==> src/rtl/serial_ripple_subtractor_if.sv <==
// Operand/result handshake bundle for the bit-serial subtractor.
// The master side drives operands and takes results; the slave side is the subtractor.
interface serial_ripple_subtractor_if #(
    parameter int SIZE = 4
);
    logic            in_valid;
    logic            in_ready;
    logic [SIZE-1:0] a;
    logic [SIZE-1:0] b;
    logic            bi;
    logic            out_valid;
    logic            out_ready;
    logic [SIZE-1:0] diff;
    logic            bo;

    modport master (
        output in_valid, a, b, bi, out_ready,
        input  in_ready, out_valid, diff, bo
    );

    modport slave (
        input  in_valid, a, b, bi, out_ready,
        output in_ready, out_valid, diff, bo
    );
endinterface

==> src/rtl/serial_ripple_subtractor.sv <==
// Bit-serial ripple subtractor, diff = a - b - bi, one bit per cycle LSB first.
// Latency: SIZE edges from accept to out_valid; one operation per SIZE+2 cycles.
// Backpressure: result held in DONE until out_ready; no new operands accepted until then.
module serial_ripple_subtractor #(
    parameter int SIZE = 4
) (
    input logic                       clk,
    input logic                       rst_n,
    serial_ripple_subtractor_if.slave bus
);
    localparam int CW = $clog2(SIZE) + 1;
    localparam logic [CW-1:0] LAST = CW'(SIZE - 1);

    localparam logic [1:0] IDLE = 2'd0;
    localparam logic [1:0] RUN  = 2'd1;
    localparam logic [1:0] DONE = 2'd2;

    logic [1:0]      state;
    logic [CW-1:0]   cnt;
    logic [SIZE-1:0] a_sh;
    logic [SIZE-1:0] b_sh;
    logic [SIZE-1:0] diff_q;
    logic            br;
    logic            bo_q;

    logic a_k;
    logic b_k;
    logic d_k;
    logic br_nxt;

    // One full-subtractor cell, fed from the low end of the operand shifters.
    always_comb begin
        a_k    = a_sh[0];
        b_k    = b_sh[0];
        d_k    = a_k ^ b_k ^ br;
        br_nxt = (~a_k & b_k) | (~(a_k ^ b_k) & br);
    end

    always_ff @(posedge clk or negedge rst_n) begin
        if (!rst_n) begin
            state  <= IDLE;
            cnt    <= '0;
            a_sh   <= '0;
            b_sh   <= '0;
            diff_q <= '0;
            br     <= 1'b0;
            bo_q   <= 1'b0;
        end else begin
            case (state)
                IDLE: begin
                    if (bus.in_valid) begin
                        a_sh  <= bus.a;
                        b_sh  <= bus.b;
                        br    <= bus.bi;
                        cnt   <= '0;
                        state <= RUN;
                    end
                end
                RUN: begin
                    a_sh   <= a_sh >> 1;
                    b_sh   <= b_sh >> 1;
                    br     <= br_nxt;
                    // New bit enters at the MSB so after SIZE shifts bit 0 sits at the LSB.
                    diff_q <= (diff_q >> 1) | (SIZE'(d_k) << (SIZE - 1));
                    cnt    <= cnt + CW'(1);
                    if (cnt == LAST) begin
                        bo_q  <= br_nxt;
                        state <= DONE;
                    end
                end
                DONE: begin
                    if (bus.out_ready) begin
                        state <= IDLE;
                    end
                end
                default: state <= IDLE;
            endcase
        end
    end

    assign bus.in_ready  = (state == IDLE);
    assign bus.out_valid = (state == DONE);
    assign bus.diff      = diff_q;
    assign bus.bo        = bo_q;
endmodule

==> src/flat_wrapper.sv <==
// flat-port wrapper written by rule: the top's interface ports become plain ports
module serial_ripple_subtractor_flat 
#(
    parameter int SIZE = 4
)
  (clk, rst_n, bus_in_valid, bus_a, bus_b, bus_bi, bus_out_ready, bus_in_ready, bus_out_valid, bus_diff, bus_bo);
  serial_ripple_subtractor_if #(.SIZE(SIZE)) bus_i ();
  input logic clk;
  input logic rst_n;
  input wire logic [$bits(bus_i.in_valid)-1:0] bus_in_valid;
  input wire logic [$bits(bus_i.a)-1:0] bus_a;
  input wire logic [$bits(bus_i.b)-1:0] bus_b;
  input wire logic [$bits(bus_i.bi)-1:0] bus_bi;
  input wire logic [$bits(bus_i.out_ready)-1:0] bus_out_ready;
  output wire logic [$bits(bus_i.in_ready)-1:0] bus_in_ready;
  output wire logic [$bits(bus_i.out_valid)-1:0] bus_out_valid;
  output wire logic [$bits(bus_i.diff)-1:0] bus_diff;
  output wire logic [$bits(bus_i.bo)-1:0] bus_bo;
  assign bus_i.in_valid = bus_in_valid;
  assign bus_i.a = bus_a;
  assign bus_i.b = bus_b;
  assign bus_i.bi = bus_bi;
  assign bus_i.out_ready = bus_out_ready;
  assign bus_in_ready = bus_i.in_ready;
  assign bus_out_valid = bus_i.out_valid;
  assign bus_diff = bus_i.diff;
  assign bus_bo = bus_i.bo;
  serial_ripple_subtractor #(.SIZE(SIZE)) u_core (.clk(clk), .rst_n(rst_n), .bus(bus_i));
endmodule
==> config.mk <==
export PLATFORM = ihp-sg13g2
export DESIGN_NAME = serial_ripple_subtractor_flat
export DESIGN_NICKNAME = d
export VERILOG_FILES = /design/src/rtl/serial_ripple_subtractor_if.sv /design/src/rtl/serial_ripple_subtractor.sv /design/src/flat_wrapper.sv
export SDC_FILE = /design/constraint.sdc
export NUM_CORES = 1
export LEC_CHECK = 0
export ABC_CLOCK_PERIOD_IN_PS = 1850
export BUFFER_PORTS_ARGS = -buffer_cell sg13g2_buf_2
export CORE_UTILIZATION = 25
export CTS_CLUSTER_DIAMETER = 120
export CTS_CLUSTER_SIZE = 5
export DETAILED_ROUTE_END_ITERATION = 12
export PLACE_DENSITY = 0.48
export SYNTH_ARGS = -nofsm -noshare
export SYNTH_HDL_FRONTEND = slang
export SYNTH_SLANG_ARGS = --single-unit
export TNS_END_PERCENT = 1
==> constraint.sdc <==
create_clock -name clk -period 1.85 [get_ports clk]
set_input_delay 0 -clock clk [delete_from_list [all_inputs] [get_ports clk]]
set_output_delay 0 -clock clk [all_outputs]
set_load 0.005 [all_outputs]
==> ihp-sg13g2_excerpts/config.mk <==
# From ihp-sg13g2/config.mk (excerpt)
# The design's config.mk overrides what is set with ?=.
export DONT_USE_CELLS += \
sg13g2_lgcp_1 \
sg13g2_sighold \
sg13g2_slgcp_1 \
sg13g2_dfrbp_2
export IO_PLACER_V ?= Metal2
export IO_PLACER_H ?= Metal3
export MIN_ROUTING_LAYER    ?= Metal2
export MAX_ROUTING_LAYER    ?= Metal5
==> ihp-sg13g2_excerpts/tech.lef <==
# From ihp-sg13g2/lef/sg13g2_tech.lef (excerpt)
LAYER Metal2
  TYPE ROUTING ;
  DIRECTION VERTICAL ;
  PITCH 0.48 ;
  WIDTH 0.20 ;
END Metal2
LAYER Metal3
  TYPE ROUTING ;
  DIRECTION HORIZONTAL ;
  PITCH 0.42 ;
  WIDTH 0.20 ;
END Metal3
LAYER Metal4
  TYPE ROUTING ;
  DIRECTION VERTICAL ;
  PITCH 0.48 ;
  WIDTH 0.20 ;
END Metal4
LAYER Metal5
  TYPE ROUTING ;
  DIRECTION HORIZONTAL ;
  PITCH 0.42 ;
  WIDTH 0.20 ;
END Metal5
# From ihp-sg13g2/lef/sg13g2_stdcell.lef (excerpt)
SITE CoreSite
  CLASS CORE ;
  SIZE 0.48 BY 3.78 ;
END CoreSite
==> ihp-sg13g2_excerpts/setRC.tcl <==
# From ihp-sg13g2/setRC.tcl (excerpt)
# kohm/um and pF/um, for estimates until the routed wires are extracted.
set_layer_rc -layer Metal2 -resistance 2.53519E-03 -capacitance 1.69121E-04
set_layer_rc -layer Metal3 -resistance 1.54329E-03 -capacitance 1.82832E-04
set_layer_rc -layer Metal4 -resistance 6.31424E-04 -capacitance 1.66454E-04
set_layer_rc -layer Metal5 -resistance 6.84051E-04 -capacitance 8.57431E-05
set_wire_rc -signal -resistance 2.07259E-03 -capacitance 1.73072E-04
set_wire_rc -clock -resistance 2.48603E-03 -capacitance 1.44812E-04
==> ihp-sg13g2_excerpts/cells.lib <==
/* Parts of the Liberty data used for synthesis and timing (excerpt, values as in the source). It
   holds, for a selection of cell families, the type with the most total area after synthesis (run
   1). It also covers part of the worst setup path after synthesis (run 1). Some of that path's arcs
   have their delay table, in full. Where several tables fit an arc's edges, the slowest sets its
   delay; tables that set no delay on this path are left out. Further tables are examples, with
   their first few index points only. Everything else is left out. */
/* ihp-sg13g2/lib/sg13g2_stdcell_typ_1p20V_25C.lib */
library (sg13g2_stdcell_typ_1p20V_25C) {
  delay_model : table_lookup;
  capacitive_load_unit (1,pf);
  leakage_power_unit : "1pW";
  time_unit : "1ns";
  voltage_unit : "1V";
  nom_temperature : 25;
  nom_voltage : 1.2;
  operating_conditions (sg13g2_stdcell_typ_1p20V_25C) {
    process : 1;
    temperature : 25;
    voltage : 1.2;
  }
  lu_table_template (TIMING_DELAY_7x7ds1) {
    variable_1 : input_net_transition;
    variable_2 : total_output_net_capacitance;
  }
  power_lut_template (passive_POWER_7x1ds1) {
    variable_1 : input_transition_time;
  }
  cell (sg13g2_a22oi_1) {
    area : 10.8486;
    cell_leakage_power : 138.865;
    pin (Y) {
      direction : "output";
      function : "!((A1*A2)+(B1*B2))";
    }
    pin (A1) {
      direction : "input";
      capacitance : 0.00310361;
    }
    pin (A2) {
      direction : "input";
      capacitance : 0.00309569;
    }
    pin (B1) {
      direction : "input";
      capacitance : 0.00303787;
    }
    pin (B2) {
      direction : "input";
      capacitance : 0.00301539;
    }
  }
  cell (sg13g2_dfrbpq_1) {
    area : 48.9888;
    cell_leakage_power : 510.516;
    pin (Q) {
      direction : "output";
      function : "IQ";
    }
    pin (CLK) {
      direction : "input";
      capacitance : 0.00276968;
      internal_power () {
        rise_power (passive_POWER_7x1ds1) {
          index_1 ("0.0186, 0.0966");
          values ( \
            "0.0110468, 0.0106605" \
          );
        }
      }
    }
    pin (D) {
      direction : "input";
      capacitance : 0.00141962;
    }
    pin (RESET_B) {
      direction : "input";
      capacitance : 0.00508666;
    }
    ff (IQ,IQN) {
      clear : "RESET_B'";
      clocked_on : "CLK";
      next_state : "D";
    }
  }
  cell (sg13g2_mux2_1) {
    area : 18.144;
    cell_leakage_power : 246.339;
    pin (X) {
      direction : "output";
      function : "(!S*A0)+(S*A1)";
      timing () {
        related_pin : "S";
        timing_sense : negative_unate;
        timing_type : combinational;
        when : "(A0 * !A1)";
        cell_fall (TIMING_DELAY_7x7ds1) {
          index_1 ("0.0186, 0.0966, 0.174, 0.3294, 0.6408, 1.263, 2.5074");
          index_2 ("0.001, 0.0234, 0.039, 0.0648, 0.108, 0.18, 0.3");
          values ( \
            "0.138607, 0.204684, 0.240811, 0.299048, 0.395457, 0.555442, 0.821987", \
            "0.171992, 0.237997, 0.274246, 0.332492, 0.428918, 0.58914, 0.855724", \
            "0.193266, 0.259153, 0.295551, 0.353757, 0.450214, 0.610351, 0.876965", \
            "0.223782, 0.289763, 0.326061, 0.384371, 0.480781, 0.640974, 0.90745", \
            "0.268417, 0.334422, 0.370815, 0.429111, 0.525507, 0.685743, 0.952196", \
            "0.330238, 0.396961, 0.433315, 0.491585, 0.588106, 0.748273, 1.01484", \
            "0.412935, 0.481315, 0.517845, 0.576458, 0.672935, 0.833431, 1.0999" \
          );
        }
      }
    }
    pin (A0) {
      direction : "input";
      capacitance : 0.00278055;
    }
    pin (A1) {
      direction : "input";
      capacitance : 0.00288461;
    }
    pin (S) {
      direction : "input";
      capacitance : 0.00505031;
    }
  }
  cell (sg13g2_nand2_1) {
    area : 7.2576;
    cell_leakage_power : 81.2456;
    pin (Y) {
      direction : "output";
      function : "!(A*B)";
    }
    pin (A) {
      direction : "input";
      capacitance : 0.00288593;
    }
    pin (B) {
      direction : "input";
      capacitance : 0.00297812;
    }
  }
  cell (sg13g2_nand2b_2) {
    area : 14.5152;
    pin (Y) {
      direction : "output";
      function : "!(!A_N*B)";
      timing () {
        related_pin : "A_N";
        timing_sense : positive_unate;
        timing_type : combinational;
        cell_fall (TIMING_DELAY_7x7ds1) {
          index_1 ("0.0186, 0.0966, 0.174, 0.3294, 0.6408, 1.263, 2.5074");
          index_2 ("0.001, 0.0468, 0.078, 0.1296, 0.216, 0.36, 0.6");
          values ( \
            "0.0842136, 0.188233, 0.254974, 0.364938, 0.548765, 0.855287, 1.36588", \
            "0.122387, 0.226631, 0.293458, 0.40356, 0.587554, 0.894106, 1.40512", \
            "0.148539, 0.254066, 0.320917, 0.431082, 0.615266, 0.92166, 1.43262", \
            "0.18721, 0.295218, 0.362141, 0.472347, 0.656424, 0.963047, 1.47398", \
            "0.240283, 0.354225, 0.421262, 0.53126, 0.715459, 1.02227, 1.53309", \
            "0.305728, 0.43165, 0.497936, 0.608675, 0.79228, 1.09934, 1.60973", \
            "0.386684, 0.53154, 0.601177, 0.71073, 0.894434, 1.20021, 1.71059" \
          );
        }
      }
    }
    pin (A_N) {
      direction : "input";
      capacitance : 0.00219968;
    }
    pin (B) {
      direction : "input";
      capacitance : 0.00561566;
    }
  }
  cell (sg13g2_nor2_1) {
    area : 7.2576;
    pin (Y) {
      direction : "output";
      function : "!(A+B)";
      timing () {
        related_pin : "A";
        timing_sense : negative_unate;
        timing_type : combinational;
        cell_rise (TIMING_DELAY_7x7ds1) {
          index_1 ("0.0186, 0.0966, 0.174, 0.3294, 0.6408, 1.263, 2.5074");
          index_2 ("0.001, 0.0234, 0.039, 0.0648, 0.108, 0.18, 0.3");
          values ( \
            "0.0419479, 0.172917, 0.262696, 0.410879, 0.65908, 1.07259, 1.76256", \
            "0.0656106, 0.20404, 0.294121, 0.442904, 0.691418, 1.10509, 1.79543", \
            "0.078468, 0.231196, 0.322426, 0.471306, 0.720053, 1.13415, 1.82326", \
            "0.0942048, 0.278964, 0.376611, 0.528871, 0.778382, 1.19248, 1.88214", \
            "0.113173, 0.354733, 0.468592, 0.635964, 0.89528, 1.31255, 2.0027", \
            "0.138483, 0.462657, 0.607311, 0.806095, 1.09842, 1.54006, 2.23976", \
            "0.171975, 0.607649, 0.801928, 1.06065, 1.41535, 1.92632, 2.68189" \
          );
        }
      }
    }
    pin (A) {
      direction : "input";
      capacitance : 0.00304068;
    }
    pin (B) {
      direction : "input";
      capacitance : 0.00291906;
    }
  }
  cell (sg13g2_o21ai_1) {
    area : 9.072;
    cell_leakage_power : 126.64;
    pin (Y) {
      direction : "output";
      function : "!((A1+A2)*B1)";
    }
    pin (A1) {
      direction : "input";
      capacitance : 0.00337155;
    }
    pin (A2) {
      direction : "input";
      capacitance : 0.0033406;
    }
    pin (B1) {
      direction : "input";
      capacitance : 0.00320963;
    }
  }
}
Use of the excerpt's cells after synthesis (run 1)
{ "synth_cell_usage": {"columns": ["cell", "count", "total_area_um2"], "rows": [
  ["dfrbpq_1", 19, 930.8],
  ["o21ai_1", 16, 145.2],
  ["a22oi_1", 13, 141.0],
  ["mux2_1", 6, 108.9],
  ["nand2_1", 5, 36.3],
  ["nor2_1", 5, 36.3],
  ["nand2b_2", 1, 14.5],
  ["other types (16)", 25, 246.8],
  ["all cells", 90, 1659.7]
]} }

Worst setup path after synthesis (run 1), arc by arc
Ideal clock, no wire load.
{ "synth_launch": {"path_kind": "register to register", "launch_clock_arrival_ns": 0.0000} }
{ "synth_arcs": {"columns": ["cell", "pins", "edge_in_out", "in_slew_ns", "fanout", "load_cap_pF", "cell_delay_ns", "out_arrival_ns"], "rows": [
  ["dfrbpq_1", "CLK->Q", "rise->fall", 0.0000, 3, 0.0112, 0.1703, 0.1703],
  ["nand2b_2", "A_N->Y", "fall->fall", 0.0438, 7, 0.0274, 0.1565, 0.3268],
  ["nor2_1", "A->Y", "fall->rise", 0.0976, 2, 0.0074, 0.1052, 0.4320],
  ["mux2_1", "S->X", "rise->fall", 0.0884, 1, 0.0014, 0.1697, 0.6018]
]} }
{ "synth_path_end": {"t_arrival_ns": 0.6018, "required_ns": 1.7281, "path_slack_ns": 1.1264} }

==> flow_summary.ini, run 1 <==
[synthesis]
ys_ff_latch = 19
seq_area_frac_synth_pct = 56.1
yosysTopAreaCell = dfrbpq_1
synth_cells = 90
synth_xor_area_share_pct = 1.75
synth_most_common_cell = dfrbpq_1
synthDistinctLibCells = 23
ys_warn_count = 1
synth_commonest_cells = dfrbpq_1, o21ai_1, a22oi_1
synthTopCellsByArea = dfrbpq_1, o21ai_1, a22oi_1, mux2_1, nand2_1
synth.area.mux_share_pct = 6.56
synthesis.nets = 103
synth_flop_cell = dfrbpq_1
synth_top_area_share_pct = 56.1
synth-simple-area-share_pct = 12.4
syn_area_um2 = 1660
avgSynthCellArea_um2 = 18.4
synth_comb_area_leader = compound AO/OA/AOI/OAI gates
synth_compound_area_share_pct = 20.0

[clock_network]
cts_resized = 0
cts_tree = done
cts_made_buffers = 5
h-tree-depth = 2
cts_num_sinks = 19
cts_hold_buf = 1
postCtsSetupBuffers = 0
clk-insertion-delay-late_ns = 0.18
cts_root_buffer = buf_4
clk_pin_slew_ns = 0.04
clock_path_buffers = 2

[layout]
area_growth_pct = 17.2
fin_nets = 134
fin_area_um2 = 1950
antenna_cells = 0
postLayoutCoreUtil_pct = 30.2
drive_gt1_share_pct = 22.5

[sta]
rsz0062_at_grt = false
min_period_ns = 0.975
final.setup.tns_ns = 0
drv_fanout = 0
slew_violations = 0
fin_crit_sh_pct = 52.7
tightest_slew_ns = 0.253
hold_viol = 0
worst_clock_skew_ns = 0.000465
relSlewSlack_pct = 89.9
setup_viol = 0
fmax_ghz = 1.03

[route]
drtPass1Iterations = 3
vias = 735
drt-initial-drc-count = 25
routed_wl_mm = 3.12
drc = 0
wire_per_inst_um = 26.0
ant_nets = 0
via_per_inst = 6.13

[critical_path]
ff2ff_setup_slack_ns = 0.88
worstPathMaxFanout = 8
critPathLaunchType = flip-flop
r2r-end = u_core.a_sh[1]
crit_type = reg -> reg
timing.rr.start = u_core.state[1]
required_ns = 1.90
arrival_ns = 1.02
reg2reg_depth = 5
critPathCaptureType = flip-flop

[floorplan]
floorplan.initialDensity_pct = 25.8
fp-row-count = 21
ios = 20
fp.dieArea_um2 = 13600
die_w_um = 116
coreArea_um2 = 6440
die_y_um = 116
tap_cells = 0

[grt]
grt_overflow = 0
grt.total_usage_pct = 3.36
first_global_vias = 791
grt_pass1_wl_mm = 4.96
grt_antenna_before_repair = 0
grt_max_degree = 9

[pwr]
ir_worst_vdd_uv = 1730
power.density_nw_per_um2 = 769
p_leak_nw = 288

[worst_hold_path]
hold_path.class = in -> async

[run_status]
status = complete, no violations

[placed_design]
dpl-instance-area_um2 = 1850
port_buffers = 19
gp_congestion = 0.489
dp_hpwl_mm = 2.38

[job]
cap_violations = 0
worst max-delay path: stages, from the launching register on:
cell and delay (ns):
dfrbpq_1 0.22, buf_1 0.16, nor2b_2 0.08, buf_1 0.18, a22oi_1 0.09, o21ai_1 0.11
power breakdown:
group	switching, mW	total [mW]	internal, mW
Sequential	0.101	0.895	0.795
Combinational	0.193	0.410	0.217
Clock	0.0899	0.191	0.101
Total	0.384	1.50	1.11
cells by family after synthesis:
| group | count (synthesis) |
|---|---|
| AOI/OAI and AO/OA | 33 |
| xor gates and xnor gates | 2 |
| buffers and inverters | 7 |
| DFF | 19 |
| muxes | 6 |
| and+or+nand+nor | 23 |
layout make-up:
type / count / area (um^2)
inverter: 4 / 21.8
clock buffer: 5 / 72.6
clock inverter: 1 / 5.44
timing repair buffer: 27 / 240
sequential: 19 / 931
multi-input combinational: 64 / 675
fill: 440 / 4490
per-stage QoR:
stage          std cells  total power, mW  worst slack, ns  hold WS, ns
2_1_floorplan         90             1.18             1.13       0.0970
3_3_place_gp         113             1.31            0.950        0.195
3_5_place_dp         113             1.32            0.896        0.194
4_1_cts              120             1.51            0.868       0.0148
5_1_grt              120             1.59            0.769       0.0116
6_report             120             1.50            0.875       0.0212
worst max-delay path by stage:
stage | startpoint | cells after the start | endpoint
3_3_place_gp | u_core.state[1] | 5 | u_core.b_sh[1]
5_1_grt | u_core.state[1] | 5 | u_core.a_sh[1]
3_5_place_dp | u_core.state[1] | 5 | u_core.a_sh[1]
2_1_floorplan | u_core.state[1] | 3 | u_core.bus.bo
6_report | u_core.state[1] | 5 | u_core.a_sh[1]
4_1_cts | u_core.state[1] | 5 | u_core.a_sh[1]
cells in the final DEF (no fill, tap or decap):
cell / count
buf_2: 19
dfrbpq_1: 19
o21ai_1: 16
a22oi_1: 13
buf_1: 7
mux2_1: 6
nor2_1: 5
inv_1: 5
nand2_1: 5
buf_4: 5
nor2b_1: 3
nand2b_1: 3
a21oi_1: 2
nor2b_2: 1
nand2b_2: 1
xor2_1: 1
xnor2_1: 1
a221oi_1: 1
a21o_1: 1
nand3b_1: 1
or2_1: 1
nor2_2: 1
nand3_1: 1
nor3_1: 1
dlygate4sd3_1: 1
metal layers:
layer / wire length, um / global-route usage [%] / up-vias
Metal5: 0 / 0 / -
Metal4: 38 / 0 / 0
Metal3: 1580 / 6.04 / 8
Metal2: 1510 / 7.58 / 327
Metal1: - / - / 400
flip-flops by register name, indices dropped and copies added (netlist names):
name	cells
u_core.cnt	3
u_core.bus.diff	4
u_core.state	2
u_core.a_sh	4
u_core.bus.bo	1
u_core.br	1
u_core.b_sh	4
Power figures use the tool's default switching activity.
==> run 2, diff against run 1 <==
ABC_CLOCK_PERIOD_IN_PS = 900   (was 1850)
clock period = 0.9 ns   (was 1.85 ns; I/O delays follow)
==> flow_summary.ini, run 2 (synthesis results as in run 1) <==
[critical_path]
crit_type = reg -> reg
worstPathMaxFanout = 8
arrival_ns = 0.90
critPathCaptureType = flip-flop
crit_path_top_delay_cell = dfrbpq_1
cp_num_cells = 4
crit_family = compound AO/OA/AOI/OAI gates
slowest_delay_ns = 0.24
cp_num_buf_inv = 1
crit_chain = buf_2 -> nand2b_1 -> a221oi_1 -> a21o_1
reg2reg_depth = 4
required_ns = 0.97
critPathLaunchType = flip-flop

[placed_design]
dp_hpwl_mm = 2.29
gp_congestion = 0.490
port_buffers = 19
dpl-instance-area_um2 = 1880
pre_cts_slack_ns = 0.0938

[layout]
antenna_cells = 0
fin_area_um2 = 1970
layout_common_cells = buf_2, dfrbpq_1, o21ai_1
fin_nets = 137
final_common_cell = buf_2
drive_gt1_share_pct = 24.4
area_growth_pct = 18.8

[run_status]
status = complete, no violations

[clock_network]
h-tree-depth = 2
clk-insertion-delay-late_ns = 0.19
cts_num_sinks = 19
cts_root_buffer = buf_4
clk_pin_slew_ns = 0.04
cts_made_buffers = 5
cts_hold_buf = 1
cts_resized = 0
postCtsSetupBuffers = 0
clock_path_buffers = 2
cts_tree = done

[grt]
grt_overflow = 0
grt_antenna_before_repair = 0
grt_pass1_wl_mm = 5.02
grt_max_degree = 9
first_global_vias = 837
grt.total_usage_pct = 3.36

[pwr]
power_mw = 3.11
power.density_nw_per_um2 = 1580
p_leak_nw = 288
ir_worst_vdd_uv = 5380

[sta]
fin_crit_sh_pct = 92.4
drv_fanout = 0
tightest_slew_ns = 0.246
fmax_ghz = 1.20
slew_violations = 0
worst_clock_skew_ns = 0.00292
setup_viol = 0
layout_setup_ws_ns = 0.0680
relSlewSlack_pct = 90.2
min_period_ns = 0.832
hold_viol = 0
rsz0062_at_grt = false
final.setup.tns_ns = 0

[floorplan]
fp-row-count = 21
coreArea_um2 = 6440
floorplan.initialDensity_pct = 25.8
tap_cells = 0
fp.dieArea_um2 = 13600
ios = 20
die_w_um = 116
die_y_um = 116

[route]
ant_nets = 0
wl_metal4_um = 15
drt-initial-drc-count = 32
route.metal3.wl_mm = 1.61
drc = 0
via_per_inst = 6.27
wire_per_inst_um = 24.8
drt-metal2-wl_mm = 1.42
drtPass1Iterations = 4
vias = 771
routed_wl_mm = 3.05

[job]
cap_violations = 0

[worst_hold_path]
hold_path_depth = 3
hold_path.class = in -> reg
## run 2: final timing paths
| kind | start | to | slack [ns] |
|---|---|---|---|
| hold reg to reg | u_core.bus.diff[3] | u_core.bus.diff[3] | 0.30 |
| setup / recovery | u_core.state[1] | u_core.br | 0.07 |
| setup reg to reg | u_core.state[1] | u_core.br | 0.07 |
| max in group asynchronous | rst_n | u_core.cnt[1] | 0.64 |
| min in group asynchronous | rst_n | u_core.b_sh[0] | 0.06 |
| hold / removal | bus_b[2] | u_core.b_sh[2] | 0.02 |
## run 2: report_power, final
group	switching [mW]	internal (mW)	total, mW
sequential	0.196	1.63	1.83
clock	0.190	0.207	0.398
combinational	0.413	0.470	0.883
total	0.799	2.31	3.11
## run 2: tightest hold or removal path: stages
cell and delay [ns]:
buf_2 0.06, a22oi_1 0.06, o21ai_1 0.06
## run 2: through the flow
stage	util, %	std cells	hold slack (ns)
global placement	29.2	116	0.196
floorplan	-	90	0.0970
finish	30.6	123	0.0168
global route	30.6	123	0.00936
CTS	30.6	123	0.0113
detailed placement	29.2	116	0.184
## run 2: layout make-up
cell class              count  area (um^2)
flip-flops and latches     19          931
clock buffers               5         72.6
clock inverters             1         5.44
repair buffers             30          267
fillers                   431         4470
inverters                   4         21.8
multi-input cells          64          675
## run 2: metal layers
layer	track usage, %	share of wire (%)	vias to the layer above
Metal1	-	-	408
Metal2	7.23	47	361
Metal3	6.30	53	2
Metal4	0	0.49	0
Metal5	0	0	-
==> run 3, diff against run 2 <==
ABC_CLOCK_PERIOD_IN_PS = 800   (was 900)
clock period = 0.8 ns   (was 0.9 ns; I/O delays follow)
==> flow_summary.ini, run 3 (synthesis results as in run 1) <==
[floorplan]
die_w_um = 116
coreArea_um2 = 6440
ios = 20
tap_cells = 0
floorplan.initialDensity_pct = 25.8
fp-row-count = 21
die_y_um = 116
fp.dieArea_um2 = 13600

[route]
routed_wl_mm = 3.06
wire_per_inst_um = 24.1
ant_nets = 0
drtPass1Iterations = 4
vias = 771
drc = 0
drt-initial-drc-count = 79
via_per_inst = 6.07

[layout]
fillCellCount = 434
fin_nets = 141
postLayoutCoreUtil_pct = 31.7
seq_area_um2 = 934
final_common_cell = buf_2
multi_input_area_um2 = 679
antenna_cells = 0
drive_gt1_share_pct = 30.7
area_growth_pct = 22.8
layout_common_cells = buf_2, dfrbpq_1, o21ai_1

[grt]
first_global_vias = 818
grt_max_degree = 9
grt_overflow = 0
grt.total_usage_pct = 3.43
grt_antenna_before_repair = 0
grt_pass1_wl_mm = 5.01

[sta]
worst_clock_skew_ns = 0.00369
fmax_ghz = 1.30
setup_viol = 0
relSlewSlack_pct = 93.6
tightest_slew_ns = 0.160
final.setup.tns_ns = 0
min_period_ns = 0.770
rsz0062_at_grt = true
hold_viol = 0
drv_fanout = 0
slew_violations = 0
layout_setup_ws_ns = 0.0303
fin_crit_sh_pct = 96.2

[job]
cap_violations = 0

[critical_path]
arrival_ns = 0.84
required_ns = 0.87
slowest_delay_ns = 0.21
crit_chain = buf_2 -> nand2b_1 -> a221oi_1 -> a21o_1
crit_path_top_delay_cell = dfrbpq_2
critPathCaptureType = flip-flop
critPathLaunchType = flip-flop
crit_type = reg -> reg
worstPathMaxFanout = 7

[clock_network]
postCtsSetupBuffers = 0
clk-insertion-delay-late_ns = 0.19
h-tree-depth = 2
cts_tree = done
clk_pin_slew_ns = 0.04
cts_root_buffer = buf_4
cts_made_buffers = 5
cts_num_sinks = 19
clock_path_buffers = 2

[pwr]
power.density_nw_per_um2 = 1780
comb_power_share_pct = 31.4
power_frac_clock_pct = 12.4
p_sw_share_pct = 25.2
p_leak_nw = 285
internal_power_mw = 2.71
seq_power_share_pct = 56.2
power_mw = 3.62
ir_worst_vdd_uv = 6200
switching_power_mw = 0.914

[placed_design]
port_buffers = 19
dp_hpwl_mm = 2.35
pre_cts_slack_ns = 0.0217
gp_congestion = 0.487

[run_status]
status = complete, no violations

[worst_hold_path]
hold_path.class = in -> reg
-- run 3: cell types whose count changed in the layout (fill, tap and decap cells not counted), sizes merged --
cell,delta
buf,+4
-- run 3: worst paths after layout --
kind | startpoint | slack (ns) | end | depth (start not counted)
setup / recovery | u_core.state[1] | 0.03 | u_core.br | 4
hold / removal | bus_out_ready | 0.02 | u_core.state[1] | 3
setup reg to reg | u_core.state[1] | 0.03 | u_core.br | 4
hold reg to reg | u_core.bus.diff[3] | 0.29 | u_core.bus.diff[3] | 2
max in group asynchronous | rst_n | 0.53 | u_core.bus.diff[2] | 2
min in group asynchronous | rst_n | 0.06 | u_core.a_sh[1] | 1
-- run 3: power groups by stage --
stage,Clock (mW),Sequential [mW],Combinational (mW)
3_3_place_gp,0,2.05,1.11
5_1_grt,0.507,2.08,1.26
2_1_floorplan,0,2.02,0.702
3_5_place_dp,0,2.05,1.12
4_1_cts,0.465,2.05,1.14
6_report,0.449,2.04,1.14
-- run 3: per-stage QoR --
step	hold slack, ns	cell area (um^2)	instances
2_1_floorplan	0.0970	1660	90
3_3_place_gp	0.176	1930	120
3_5_place_dp	0.182	1930	120
4_1_cts	0.0127	2030	127
5_1_grt	0.0110	2040	127
6_report	0.0178	2040	127
-- run 3: timing repair --
action	in CTS	in global routing
cloned	0	0
endpoints found under the hold margin	1	0
resized for setup	4	2
hold buffers	1	0
setup endpoints to repair	5	8
-- run 3: metal layers --
metal | up-vias | routed length, um | global-route usage [%]
Metal5 | - | 0 | 0
Metal4 | 0 | 56 | 0
Metal3 | 10 | 1590 | 5.96
Metal2 | 346 | 1410 | 8.00
Metal1 | 415 | - | -
-- run 3: area by class of cell --
type,count,share of cell area [%]
inverters,4,1.07
multi-input cells,64,33.3
clock inverters,1,0.267
flip-flops and latches,19,45.8
repair buffers,34,16.0
clock buffers,5,3.56
-- run 3: worst max-delay path, delay by kind of cell (launching register included) --
| family | cells | cell delay (ns) |
|---|---|---|
| AOI/OAI and AO/OA | 2 | 0.25 |
| buffers and inverters | 1 | 0.11 |
| DFF | 1 | 0.21 |
| and+or+nand+nor | 1 | 0.09 |
